[config.mk]
export PLATFORM = ihp-sg13g2
export DESIGN_NAME = wb_arbiter2
export DESIGN_NICKNAME = d
export VERILOG_FILES = /design/src/rtl/wb_arbiter2.sv
export SDC_FILE = /design/constraint.sdc
export NUM_CORES = 1
export LEC_CHECK = 0
export BUFFER_PORTS_ARGS = -buffer_cell sg13g2_buf_2
export CORE_MARGIN = 20
export CORE_UTILIZATION = 29
export CTS_CLUSTER_DIAMETER = 80
export DETAILED_ROUTE_END_ITERATION = 10
export PLACE_DENSITY = 0.84
export SLEW_MARGIN = 10
export SYNTH_ARGS = -nofsm -noshare
export SYNTH_HDL_FRONTEND = slang
export SYNTH_SLANG_ARGS = --single-unit
[constraint.sdc]
create_clock -name clk -period 1.59 [get_ports clk]
set_input_delay 0.0795 -clock clk [delete_from_list [all_inputs] [get_ports clk]]
set_output_delay 0.0795 -clock clk [all_outputs]
set_load 0.05 [all_outputs]
[src/rtl/wb_arbiter2.sv]
// rtl/wb_arbiter2.sv - two-master to one-slave pipelined Wishbone arbiter with outstanding-transfer limit
// Optional round-robin arbitration: define WB_ARB_ROUND_ROBIN_EN (default build is fixed priority, m0 first).
module wb_arbiter2 #(
    parameter int MAX_OUTSTANDING = 4,
    parameter int ADR_W           = 16,
    parameter int DAT_W           = 32
) (
    input  logic             clk,
    input  logic             rst,

    input  logic             m0_cyc,
    input  logic             m0_stb,
    input  logic             m0_we,
    input  logic [ADR_W-1:0] m0_adr,
    input  logic [DAT_W-1:0] m0_wdat,
    output logic [DAT_W-1:0] m0_rdat,
    output logic             m0_ack,
    output logic             m0_stall,

    input  logic             m1_cyc,
    input  logic             m1_stb,
    input  logic             m1_we,
    input  logic [ADR_W-1:0] m1_adr,
    input  logic [DAT_W-1:0] m1_wdat,
    output logic [DAT_W-1:0] m1_rdat,
    output logic             m1_ack,
    output logic             m1_stall,

    output logic             s_cyc,
    output logic             s_stb,
    output logic             s_we,
    output logic [ADR_W-1:0] s_adr,
    output logic [DAT_W-1:0] s_wdat,
    input  logic [DAT_W-1:0] s_rdat,
    input  logic             s_ack,
    input  logic             s_stall
);

    typedef enum logic [1:0] {IDLE, GNT0, GNT1} state_t;

    localparam int            CW      = $clog2(MAX_OUTSTANDING + 1);
    localparam logic [CW-1:0] CNT_MAX = CW'(MAX_OUTSTANDING);

    state_t        state, state_nx;
    logic [CW-1:0] cnt, cnt_nx;
    logic          last, last_nx;
    logic          full, accept, sel;
    logic          o_cyc, o_stb, o_we;
    logic [ADR_W-1:0] o_adr;
    logic [DAT_W-1:0] o_wdat;

    assign m0_rdat = s_rdat;
    assign m1_rdat = s_rdat;

    always_ff @(posedge clk or negedge rst) begin
        if (!rst) begin
            state <= IDLE;
            cnt   <= '0;
            last  <= 1'b1;
        end else begin
            state <= state_nx;
            cnt   <= cnt_nx;
            last  <= last_nx;
        end
    end

    always_comb begin
        state_nx = state;
        cnt_nx   = cnt;
        last_nx  = last;
        s_cyc    = 1'b0;
        s_stb    = 1'b0;
        s_we     = 1'b0;
        s_adr    = '0;
        s_wdat   = '0;
        m0_ack   = 1'b0;
        m1_ack   = 1'b0;
        m0_stall = 1'b1;
        m1_stall = 1'b1;
        full     = (cnt == CNT_MAX);
        accept   = 1'b0;
        sel      = (state == GNT1);
        o_cyc    = sel ? m1_cyc  : m0_cyc;
        o_stb    = sel ? m1_stb  : m0_stb;
        o_we     = sel ? m1_we   : m0_we;
        o_adr    = sel ? m1_adr  : m0_adr;
        o_wdat   = sel ? m1_wdat : m0_wdat;

        case (state)
            IDLE: begin
                cnt_nx = '0;
`ifdef WB_ARB_ROUND_ROBIN_EN
                if (m0_cyc && m1_cyc)
                    state_nx = last ? GNT0 : GNT1;
                else if (m0_cyc)
                    state_nx = GNT0;
                else if (m1_cyc)
                    state_nx = GNT1;
`else
                if (m0_cyc)
                    state_nx = GNT0;
                else if (m1_cyc)
                    state_nx = GNT1;
`endif
            end
            GNT0, GNT1: begin
                s_cyc  = o_cyc;
                s_stb  = o_stb & ~full;
                s_we   = o_we;
                s_adr  = o_adr;
                s_wdat = o_wdat;
                accept = s_stb & ~s_stall;
                if (sel) begin
                    m1_stall = s_stall | full;
                    m1_ack   = s_ack;
                end else begin
                    m0_stall = s_stall | full;
                    m0_ack   = s_ack;
                end
                // Release may abandon outstanding transfers; their late acks land in IDLE and are dropped.
                if (!o_cyc) begin
                    state_nx = IDLE;
                    cnt_nx   = '0;
                    last_nx  = sel;
                end else if (accept && !s_ack) begin
                    if (!full)
                        cnt_nx = cnt + CW'(1);
                end else if (!accept && s_ack && cnt != '0) begin
                    cnt_nx = cnt - CW'(1);
                end
            end
            default: state_nx = IDLE;
        endcase
    end

endmodule
# ---- Word level (Yosys, flattened, before mapping)
# Index checks and enable logic that the tools add are counted.
dict set report totals {
  latch_bits 0
  out_inout_bits 119
  romBits 0
  inputBits 138
  regBits 5
  n_memories 0
  mem_bits_rw 0
  wordCells 54
}
dict set report classes {
  eq_ne 7
  shifts 0
  n_mux 27
  n_bitwise 5
  reduce_logical 11
  n_addsub 2
  order_cmp 0
  n_div 0
  multipliers 0
}
# op n
set ops {}
lappend ops {{$mux W32} 2}
lappend ops {{$mux W16} 2}
lappend ops {{$mux W1} 14}
lappend ops {{$mux W3} 4}
lappend ops {{$ne A4 B4 Y1 const B} 2}
lappend ops {{$mux W2} 3}
lappend ops {{$pmux W3 S2} 1}
lappend ops {{$pmux W2 S2} 1}
lappend ops {{$add A3 B1 Y3 const B} 1}
lappend ops {{$eq A3 B3 Y1 const B} 1}
lappend ops {{$logic_and A1 B1 Y1} 3}
lappend ops {{$ne A3 B3 Y1 const B} 1}
lappend ops {{$reduce_and A3 Y1} 1}
lappend ops {{$reduce_bool A3 Y1} 1}
lappend ops {{$sub A3 B1 Y3 const B} 1}
lappend ops {{$and A1 B1 Y1} 2}
lappend ops {{$eq A2 B1 Y1 const B} 1}
lappend ops {{$eq A2 B2 Y1 const B} 1}
lappend ops {{$logic_not A1 Y1} 2}
lappend ops {{$logic_not A2 Y1} 1}
lappend ops {{$ne A2 B2 Y1 const B} 1}
lappend ops {{$not A1 Y1} 2}
lappend ops {{$reduce_and A2 Y1} 1}
lappend ops {{$reduce_bool A2 Y1} 1}
lappend ops {{other kinds (2)} 2}

# ---- Longest topological paths before layout
# Gate-level depths: netlist of the first run.
dict set report depth {
  depth_word 11
  mapped_depth 6
  depth_no_buf 5
}

# ---- Least setup slack after synthesis of the first run
# OpenSTA, ideal clock, no wires.
dict set report synth_timing {
  kind {register -> register}
  startpoint {register state[1]}
  endpoint {register cnt[2]}
  setup_time_ns 0.120
  t_arrival_ns 1.019
  slack_ns 0.451
  stages_incl_launch_ff 7
  required_time_ns 1.470
  path_buffers 1
  period_less_slack_ns 1.139
  cell_sequence {dfrbpq_1 -> nor2b_1 -> buf_4 -> mux2_2 -> a221oi_1 -> o21ai_1 -> a21o_1}
}
dict set report synth_between {
  elab_chain_cells 9
  word_cells_on_any_way 19
  cone_classes {eq/ne (4); mux (5); bitwise (2); reduce/logical (8)}
}
# element line_no
set synth_rtl {}
lappend synth_rtl {{from (decl)} 44} ;# state_t state, state_nx;
lappend synth_rtl {{from (signal assigned)} 61} ;# state <= state_nx;
lappend synth_rtl {{$eq A2 B2 Y1} {82, 89}}
lappend synth_rtl {{$mux W1} 84} ;# o_stb = sel ? m1_stb : m0_stb;
lappend synth_rtl {{$and A1 B1 Y1} 108} ;# s_stb = o_stb & ~full;
lappend synth_rtl {{$and A1 B1 Y1} 112} ;# accept = s_stb & ~s_stall;
lappend synth_rtl {{$logic_not A1 Y1} 128} ;# end else if (!accept && s_ack && cnt != '0) begin
lappend synth_rtl {{$logic_and A1 B1 Y1 (2 in a row)} 128}
lappend synth_rtl {{$ne A4 B4 Y1 (no line)} -}
lappend synth_rtl {{$reduce_and A3 Y1 (no line)} -}
lappend synth_rtl {{to (signal assigned)} 62} ;# cnt <= cnt_nx;
lappend synth_rtl {{to (decl)} 45} ;# logic [CW-1:0] cnt, cnt_nx;
# Parallel ways exist; a longest one is shown, timed or not.
# A chain may end at the register's enable or synchronous reset.

# ---- Worst setup path in the final report of the first run
dict set report layout_timing {
  startpoint {register state[1]}
  endpoint {output port s_adr[5]}
}
dict set report layout_between {
  elab_chain_cells 3
  word_cells_on_any_way 5
  cone_classes {eq/ne (2); mux (2); reduce/logical (1)}
}
# element line_no
set layout_rtl {}
lappend layout_rtl {{$eq A2 B2 Y1 / $eq A2 B1 Y1 (equally long branches)} {82, 89}}
lappend layout_rtl {{$mux W16 / $reduce_or A2 Y1 (equally long branches)} {86, 89}}
lappend layout_rtl {{$mux W16 *} 89} ;# case (state)
lappend layout_rtl {{to (decl)} 32} ;# output logic [ADR_W-1:0] s_adr,
# Mark *: on every way between the ends. The rest lies on a longest branch, timed or not.

==> flow_metrics.py, run 1 <==
metrics = {
    "pwr": {
        "clkPwrFrac_pct": 14.0,
        "power_frac_comb_pct": 62.5,
        "p_switching_uw": 343,
        "leakagePower_nw": 240,
        "vdd_drop_max_mv": 1.96,
        "powerDensity_nw_per_um2": 240,
        "p_sw_share_pct": 45.1,
        "power.internal_uw": 417,
        "seq_power_share_pct": 23.5,
        "fin_total_pwr_uw": 761,
    },
    "hold_path": {
        "hold_end": "state[1]",
        "holdCritStartpoint": "m1_cyc",
        "min_path_type": "input port to flop",
        "min_path_cells": 3,
    },
    "synth": {
        "syn_inst": 231,
        "synth_seq_cells": 5,
        "synth_area_leaders": "a22oi_1, buf_1, inv_1",
        "syn_area_per_cell_um2": 9.09,
        "yosys_warnings": 1,
        "syn_nets": 369,
        "syn-cell-area_um2": 2100,
        "synth_seq_area_share_pct": 11.7,
        "synth_cell_types": 21,
        "yosysTopAreaCellShare_pct": 27.4,
        "netlist.top_cell.by_area": "a22oi_1",
    },
    "setup_path": {
        "rr_endpoint": "cnt[2]",
        "crit_slowest_cell": "dfrbpq_1",
        "cp.required_ns": 1.51,
        "worst_setup_path_end_kind": "output pin",
        "crit_path_max_incr_delay_ns": 0.21,
        "crit_path_max_fanout": 8,
        "crit_top_cell": "buf_1",
        "crit_chain": "nor2b_2 -> buf_1 -> buf_1 -> buf_1 -> a22oi_1 -> inv_1 -> buf_2",
        "cp-start-kind": "flop",
        "arrival_ns": 1.39,
        "r2r_slack_ns": 0.34,
        "r2r_cells": 5,
        "crit_type": "flop to output pin",
        "reg2reg_from": "state[1]",
    },
    "grt": {
        "antenna_found_initial": 0,
        "grt_first_pass_wirelength_um": 12500,
        "grt_usage_pct": 7.29,
        "grt_start_max_net_pins": 9,
        "grt_pass1_vias": 1714,
        "grt_overflow_total": 0,
    },
    "placed_design": {
        "pre_cts_ws_ns": 0.199,
        "gp_routability_congestion": 0.620,
        "dp.final_hpwl_um": 7960,
        "place_area_um2": 3120,
        "portBuffers": 160,
    },
    "run": {
        "drv_cap": 0,
    },
    "final_layout": {
        "layout.cells.most_common": "buf_2",
        "drive_gt1_share_pct": 49.4,
        "nets": 475,
        "fin_util_pct": 47.3,
        "antenna_cells": 0,
        "mostFrequentLayoutCells": "buf_2, a22oi_1, inv_1",
        "final_area_um2": 3170,
        "area_growth_pct": 51.0,
    },
    "sta": {
        "finalCritPeriodShare_pct": 92.2,
        "slew_violations": 0,
        "finClkSkew_ns": 0.000214,
        "setup_violations": 0,
        "fin_crit_ns": 1.47,
        "hold_violations": 0,
        "rsz0062_at_grt": "no",
        "drv_fanout": 0,
        "fmax_mhz": 682,
        "fin_setup_tns_ns": 0,
        "tightest_slew_ns": 0.217,
        "max_slew_margin_pct": 91.3,
        "setup_ws_ns": 0.124,
    },
    "clock_tree": {
        "htreeDepth": 1,
        "clock-sinks": 5,
        "clk_latency_ns": 0.16,
        "path_clk_slew_ns": 0.03,
        "cts_tree": "done",
        "cts_buffers": 3,
        "cts.path.max_buffers": 2,
        "cts_setup_buffers": 0,
        "root_buffer": "buf_4",
    },
    "floorplan": {
        "die_area_um2": 15600,
        "start_util_pct": 31.3,
        "core-area_um2": 6710,
        "n_tap_cell": 0,
        "io_pins": 257,
        "die_w_um": 125,
        "fp-row-count": 21,
        "dieHeight_um": 125,
    },
    "detailed_routing": {
        "vias": 1715,
        "vias_per_cell": 5.10,
        "drtIter0Drc": 64,
        "ant_nets": 0,
        "wl_metal4_um": 268,
        "drt-metal2-wl_um": 4590,
        "first_pass_iters": 4,
        "wirelength_um": 8850,
        "wire_per_inst_um": 26.3,
        "drc": 0,
        "wl_metal3_um": 3990,
    },
    "run_status": {
        "status": "complete, no violations",
    },
}
sequential cells by signal, summed over array words and instances (netlist names):
signal and count:
cnt 3, state 2
area by class of cell:
cell class | count | area (um2)
clock buffers | 3 | 43.5
clock inverters | 1 | 5.44
fillers | 435 | 3540
inverters | 52 | 283
multi-input cells | 96 | 1000
flip-flops and latches | 5 | 245
repair buffers | 179 | 1590
synth_stat cells:
cell type	n
a21o_1	1
a21oi_1	2
a221oi_1	1
a22oi_1	53
and2_1	5
buf_1	77
buf_4	1
dfrbpq_1	5
inv_1	52
mux2_1	2
mux2_2	1
nand2_1	8
nand2b_1	4
nand3_1	2
nand3b_1	1
nor2_1	2
nor2b_1	4
nor3_1	3
nor4_1	1
o21ai_1	5
xor2_1	1
metrics by stage:
| step | hold slack (ns) | cells |
|---|---|---|
| 3_5_place_dp | 0.159 | 332 |
| 4_1_cts | 0.0879 | 336 |
| 6_report | 0.0882 | 336 |
| 2_1_floorplan | 0.166 | 231 |
| 5_1_grt | 0.0930 | 336 |
| 3_3_place_gp | 0.159 | 332 |
power by group through the flow:
stage | clock network [mW] | logic (mW) | registers [mW]
5_1_grt | 0.116 | 0.505 | 0.179
4_1_cts | 0.108 | 0.477 | 0.178
3_5_place_dp | 0 | 0.476 | 0.180
3_3_place_gp | 0 | 0.470 | 0.180
2_1_floorplan | 0 | 0.451 | 0.179
6_report | 0.107 | 0.475 | 0.179
per-layer routing:
layer / vias up / global-route usage [%] / share of wire [%]
Metal5: - / 0 / 0
Metal4: 0 / 0.600 / 3.0
Metal3: 59 / 11.7 / 45
Metal2: 750 / 17.6 / 52
Metal1: 906 / - / -
worst max-delay path, delay by kind of cell (launching register included):
kind                   cells  cell delay [ns]
DFF                        1             0.21
AOI/OAI and AO/OA          1             0.11
buffers and inverters      5             0.70
and+or+nand+nor            1             0.21
worst max path at each step:
stage | start | to | slack, ns | depth (start not counted)
floorplan | state[1] | cnt[2] | 0.45 | 6
global placement | state[1] | s_adr[4] | 0.26 | 7
detailed placement | state[1] | s_adr[6] | 0.20 | 7
CTS | state[1] | s_adr[6] | 0.03 | 7
global route | state[1] | s_adr[14] | 0.01 | 7
finish | state[1] | s_adr[5] | 0.12 | 7
kinds of logic after synthesis:
kind of cell	after synthesis	synth area share, %
AO/OA/AOI/OAI	62	31.7
XOR/XNOR	1	0.692
buffers and inverters	130	40.8
flip-flops	5	11.7
multiplexers	3	2.68
AND/OR/NAND/NOR	30	12.4
what timing repair did:
action / in CTS / in global routing
hold buffers: 0 / 0
gates resized for setup: 0 / 1
setup endpoints to repair: 0 / 8
Power figures use the tool's default switching activity.
==> run 2: changes to the inputs <==
--- a/config.mk
+++ b/config.mk
@@ -6,11 +6,13 @@
 export NUM_CORES = 1
 export LEC_CHECK = 0
 export BUFFER_PORTS_ARGS = -buffer_cell sg13g2_buf_2
+export CELL_PAD_IN_SITES_DETAIL_PLACEMENT = 1
+export CELL_PAD_IN_SITES_GLOBAL_PLACEMENT = 2
 export CORE_MARGIN = 20
-export CORE_UTILIZATION = 29
+export CORE_UTILIZATION = 10
 export CTS_CLUSTER_DIAMETER = 80
 export DETAILED_ROUTE_END_ITERATION = 10
-export PLACE_DENSITY = 0.84
+export PLACE_DENSITY = 0.82
 export SLEW_MARGIN = 10
 export SYNTH_ARGS = -nofsm -noshare
 export SYNTH_HDL_FRONTEND = slang
==> constraint.sdc (replaced) <==
create_clock -name clk -period 1.33 [get_ports clk]
set_input_delay 0.0665 -clock clk [delete_from_list [all_inputs] [get_ports clk]]
set_output_delay 0.0665 -clock clk [all_outputs]
set_load 0.05 [all_outputs]
==> flow_metrics.py, run 2 (same netlist as run 1, synthesis figures left out) <==
metrics = {
    "run_status": {
        "status": "complete, no violations",
    },
    "final_layout": {
        "largest_register_ffs": 3,
        "mostFrequentLayoutCells": "buf_2, a22oi_1, inv_1",
        "area_growth_pct": 54.4,
        "top_regs": "cnt x3, state x2",
        "drive_gt1_share_pct": 51.6,
        "n_fill_cell": 1655,
        "antenna_cells": 0,
        "regMostFlops": "cnt",
        "layout.cells.most_common": "buf_2",
        "nets": 478,
        "final_area_um2": 3240,
    },
    "sta": {
        "max_slew_margin_pct": 90.6,
        "drv_fanout": 0,
        "tightest_slew_ns": 0.237,
        "hold_violations": 0,
        "slew_violations": 0,
        "finalCritPeriodShare_pct": 91.8,
        "rsz0062_at_grt": "yes",
        "holdWs_ns": 0.114,
        "setup_violations": 0,
        "setup_ws_ns": 0.109,
        "fin_setup_tns_ns": 0,
        "fin_crit_ns": 1.22,
        "finClkSkew_ns": 0.0000944,
        "fmax_mhz": 819,
    },
    "detailed_routing": {
        "ant_nets": 0,
        "drc": 0,
        "vias_per_cell": 5.21,
        "wire_per_inst_um": 31.7,
        "drt-metal2-wl_um": 5850,
        "wl_metal3_um": 4430,
        "wl_metal4_um": 469,
        "vias": 1767,
        "drtIter0Drc": 80,
        "first_pass_iters": 4,
        "wirelength_um": 10700,
    },
    "setup_path": {
        "crit_path_max_incr_delay_ns": 0.26,
        "crit_slowest_cell": "a221oi_1",
        "crit_type": "flop to flop",
        "cp-start-kind": "flop",
        "crit_buf_inv": 0,
        "crit_chain": "nor2b_2 -> mux2_2 -> a221oi_1 -> o21ai_1 -> a21o_1",
        "crit_path_max_fanout": 7,
        "path_delay_family": "compound AO/OA/AOI/OAI gates",
        "worst_setup_path_end_kind": "flop",
        "arrival_ns": 1.22,
        "cp.required_ns": 1.33,
    },
    "floorplan": {
        "core-area_um2": 20200,
        "dieHeight_um": 185,
        "start_util_pct": 10.4,
        "n_tap_cell": 0,
        "io_pins": 257,
        "die_area_um2": 34200,
        "die_w_um": 185,
        "fp-row-count": 37,
    },
    "clock_tree": {
        "cts_tree": "done",
        "clock-sinks": 5,
        "path_clk_slew_ns": 0.02,
        "root_buffer": "buf_8",
        "htreeDepth": 1,
        "clk_latency_ns": 0.12,
        "cts.path.max_buffers": 2,
        "cts_buffers": 3,
    },
    "pwr": {
        "vdd_drop_max_mv": 0.999,
        "leakagePower_nw": 1040,
        "powerDensity_nw_per_um2": 316,
        "fin_total_pwr_mw": 1.02,
    },
    "placed_design": {
        "portBuffers": 160,
        "place_area_um2": 3140,
        "dp.final_hpwl_um": 9790,
        "gp_routability_congestion": 0.624,
        "pre_cts_ws_ns": 0.0184,
    },
    "grt": {
        "grt_usage_pct": 3.95,
        "antenna_found_initial": 0,
        "grt_start_max_net_pins": 9,
        "grt_first_pass_wirelength_um": 14700,
        "grt_pass1_vias": 1886,
        "grt_overflow_total": 0,
    },
    "run": {
        "drv_cap": 0,
    },
    "hold_path": {
        "min_path_type": "input port to flop",
    },
}
## run 2: changes by cell type in the layout (fill, tap and decap cells not counted)
cell | previous run | this run
buf_1 | 18 | 12
buf_4 | 3 | 1
buf_8 | 0 | 3
buf_2 | 161 | 169
## run 2: layout make-up
cell class	count	area (um2)	area share, %
repair buffers	182	1630	50.4
clock buffers	3	70.8	2.18
flip-flops and latches	5	245	7.56
inverters	52	283	8.73
clock inverters	1	5.44	0.168
multi-input cells	96	1000	30.9
## run 2: where the power goes
group / internal (mW) / switching, mW
Sequential: 0.211 / 0.00233
Combinational: 0.211 / 0.378
Clock: 0.167 / 0.0528
## run 2: per-layer routing
layer | GRT usage, % | vias up | share of wire, %
Metal1 | - | 914 | -
Metal2 | 9.60 | 809 | 54
Metal5 | 0 | - | 0
Metal3 | 6.01 | 44 | 41
Metal4 | 0.704 | 0 | 4.4
## run 2: worst reg2reg max path: stages (launching register included)
cell and delay [ns]:
dfrbpq_1 0.18, nor2b_2 0.20, mux2_2 0.25, a221oi_1 0.26, o21ai_1 0.11, a21o_1 0.11
## run 2: worst paths after layout
kind	to	slack, ns	depth (start not counted)	startpoint
worst max-delay path	cnt[2]	0.11	5	state[1]
max in group asynchronous	cnt[2]	1.14	1	rst
worst min-delay path	state[1]	0.11	3	m1_cyc
min in group asynchronous	cnt[1]	0.17	1	rst
worst min register to register	state[0]	0.37	2	state[1]
worst max register to register	cnt[2]	0.11	5	state[1]
## run 2: what timing repair did
action	in CTS	in global routing
endpoints found under the setup margin	31	42
setup buffers	0	0
resized for setup	5	7
hold buffers	0	0
hold endpoints to repair	0	0
cloned	0	0
## run 2: per-stage QoR
step	utilization, %	cells
after detailed placement	15.6	336
after CTS	16.0	340
after global placement	15.6	336
final	16.0	339
after floorplan	-	231
after global routing	16.0	339
==> run 3: changes to the inputs <==
--- a/config.mk
+++ b/config.mk
@@ -5,6 +5,7 @@
 export SDC_FILE = /design/constraint.sdc
 export NUM_CORES = 1
 export LEC_CHECK = 0
+export ABC_AREA = 1
 export BUFFER_PORTS_ARGS = -buffer_cell sg13g2_buf_2
 export CELL_PAD_IN_SITES_DETAIL_PLACEMENT = 1
 export CELL_PAD_IN_SITES_GLOBAL_PLACEMENT = 2
@@ -12,7 +13,7 @@
 export CORE_UTILIZATION = 10
 export CTS_CLUSTER_DIAMETER = 80
 export DETAILED_ROUTE_END_ITERATION = 10
-export PLACE_DENSITY = 0.82
+export PLACE_DENSITY = 0.78
 export SLEW_MARGIN = 10
 export SYNTH_ARGS = -nofsm -noshare
 export SYNTH_HDL_FRONTEND = slang
==> flow_metrics.py, run 3 <==
metrics = {
    "clock_tree": {
        "clk_latency_ns": 0.12,
        "cts_tree": "done",
        "path_clk_slew_ns": 0.02,
        "clock-sinks": 5,
        "htreeDepth": 1,
        "root_buffer": "buf_8",
        "cts_buffers": 3,
        "cts.path.max_buffers": 2,
    },
    "detailed_routing": {
        "first_pass_iters": 4,
        "wire_per_inst_um": 29.1,
        "vias": 1815,
        "ant_nets": 0,
        "drc": 0,
        "vias_per_cell": 4.69,
        "drtIter0Drc": 67,
        "wirelength_um": 11300,
    },
    "setup_path": {
        "crit_buf_inv": 4,
        "crit_path_max_incr_delay_ns": 0.21,
        "cp-start-kind": "flop",
        "crit_slowest_cell": "dfrbpq_1",
        "worst_setup_path_end_kind": "output pin",
        "path_delay_family": "buffers and inverters",
        "crit_type": "flop to output pin",
        "crit_top_cell": "buf_2",
        "cp.required_ns": 1.26,
        "arrival_ns": 1.13,
        "crit_chain": "inv_4 -> nor2_1 -> buf_2 -> buf_2 -> nand2_1 -> o21ai_1 -> buf_2",
        "crit_path_max_fanout": 8,
    },
    "sta": {
        "finalCritPeriodShare_pct": 90.1,
        "fin_setup_tns_ns": 0,
        "setup_violations": 0,
        "hold_violations": 0,
        "holdWs_ns": 0.123,
        "slew_violations": 0,
        "tightest_slew_ns": 0.206,
        "finClkSkew_ns": 0.00242,
        "fin_crit_ns": 1.20,
        "rsz0062_at_grt": "no",
        "drv_fanout": 0,
        "setup_ws_ns": 0.132,
        "max_slew_margin_pct": 91.8,
        "fmax_mhz": 835,
    },
    "final_layout": {
        "n_fill_cell": 1846,
        "top_regs": "cnt x3, state x2",
        "antenna_cells": 0,
        "area_growth_pct": 48.5,
        "nets": 526,
        "regMostFlops": "cnt",
        "fin_cells": 387,
        "mostFrequentLayoutCells": "buf_2, nand2_1, inv_1",
        "drive_gt1_share_pct": 45.2,
        "layout.cells.most_common": "buf_2",
        "largest_register_ffs": 3,
    },
    "run": {
        "drv_cap": 0,
    },
    "pwr": {
        "seq_power_share_pct": 21.2,
        "power.internal_uw": 582,
        "p_sw_share_pct": 43.6,
        "clkPwrFrac_pct": 21.7,
        "leakagePower_nw": 1150,
        "vdd_drop_max_mv": 4.17,
        "powerDensity_nw_per_um2": 302,
        "p_switching_uw": 451,
        "power_frac_comb_pct": 57.2,
        "fin_total_pwr_mw": 1.03,
    },
    "placed_design": {
        "pre_cts_ws_ns": 0.149,
        "dp.final_hpwl_um": 10400,
        "portBuffers": 160,
        "placed_cells": 383,
        "gp_routability_congestion": 0.529,
    },
    "floorplan": {
        "die_w_um": 192,
        "start_util_pct": 10.3,
        "die_area_um2": 36800,
        "io_pins": 257,
        "dieHeight_um": 192,
        "fp-row-count": 39,
        "core-area_um2": 22400,
        "n_tap_cell": 0,
    },
    "synth": {
        "ys.flop_type": "dfrbpq_1",
        "synth_seq_area_share_pct": 10.6,
        "syn_nets": 417,
        "syn_inst": 279,
        "synth_seq_cells": 5,
        "synth_common_cells": "buf_1, nand2_1, inv_1",
        "synth_area_leaders": "buf_1, nand2_1, o21ai_1",
        "yosysTopAreaCellShare_pct": 23.3,
        "netlist.top_cell.by_area": "buf_1",
        "synth.most_common_cell": "buf_1",
        "syn-cell-area_um2": 2310,
        "syn_area_per_cell_um2": 8.27,
        "yosys_warnings": 1,
        "synth_cell_types": 20,
    },
    "grt": {
        "grt_pass1_vias": 1956,
        "grt_usage_pct": 3.78,
        "grt_overflow_total": 0,
        "grt_start_max_net_pins": 9,
        "antenna_found_initial": 0,
        "grt_first_pass_wirelength_um": 15200,
    },
    "hold_path": {
        "min_path_type": "input port to flop",
    },
    "run_status": {
        "status": "complete, no violations",
    },
}
[run 3: cell families (layout without fill, tap and decap cells)]
logic type,count (synthesis),in the layout,share of synthesized area (%)
compound gates,54,54,21.5
flops,5,5,10.6
xor+xnor,1,1,0.629
buf+inv,131,239,37.9
simple gates,88,88,29.3
[run 3: cell type report]
class	instances	area, um2	share of cell area (%)
clock buffers	3	70.8	2.06
clock inverters	1	5.44	0.159
inverters	55	305	8.89
multi-input cells	143	1190	34.7
flip-flops and latches	5	245	7.15
repair buffers	180	1610	47.1
[run 3: what timing repair did]
item | in CTS | in global routing
hold buffers | 0 | 0
endpoints found under the setup margin | 0 | 26
hold endpoints to repair | 0 | 0
resized for setup | 0 | 6
setup buffers | 0 | 0
[run 3: power groups by stage]
stage          Combinational (mW)  Clock [mW]  Sequential [mW]
3_5_place_dp                0.594           0            0.220
5_1_grt                     0.633       0.231            0.219
2_1_floorplan               0.546           0            0.219
4_1_cts                     0.596       0.225            0.219
6_report                    0.591       0.224            0.219
3_3_place_gp                0.584           0            0.220
[run 3: stage by stage]
| stage | instance area (um2) | util, % |
|---|---|---|
| 2_1_floorplan | 2310 | - |
| 3_3_place_gp | 3340 | 14.9 |
| 3_5_place_dp | 3340 | 14.9 |
| 4_1_cts | 3410 | 15.3 |
| 5_1_grt | 3430 | 15.3 |
| 6_report | 3430 | 15.3 |
[run 3: routing by layer]
layer | vias to the layer above | track usage (%) | wire length, um
Metal1 | 990 | - | -
Metal4 | 0 | 0.147 | 118
Metal3 | 28 | 5.30 | 4360
Metal2 | 797 | 10.3 | 6790
Metal5 | - | 0 | 0
[run 3: path summary, 6_finish.rpt]
check	from	endpoint	slack (ns)	cells after the start
max	state[0]	s_wdat[4]	0.13	7
min	m0_cyc	state[0]	0.12	2
max reg2reg	state[1]	cnt[1]	0.20	7
min reg2reg	cnt[1]	cnt[1]	0.32	2
max in group asynchronous	rst	state[1]	1.14	1
min in group asynchronous	rst	cnt[2]	0.17	1
[run 3: worst reg2reg max path, stage delays in order (launching register included)]
cell	delay, ns
dfrbpq_1	0.24
nand3_1	0.20
nand2_2	0.07
nand3_1	0.15
nand2_1	0.10
and3_1	0.15
nand2_1	0.07
nand2_1	0.04
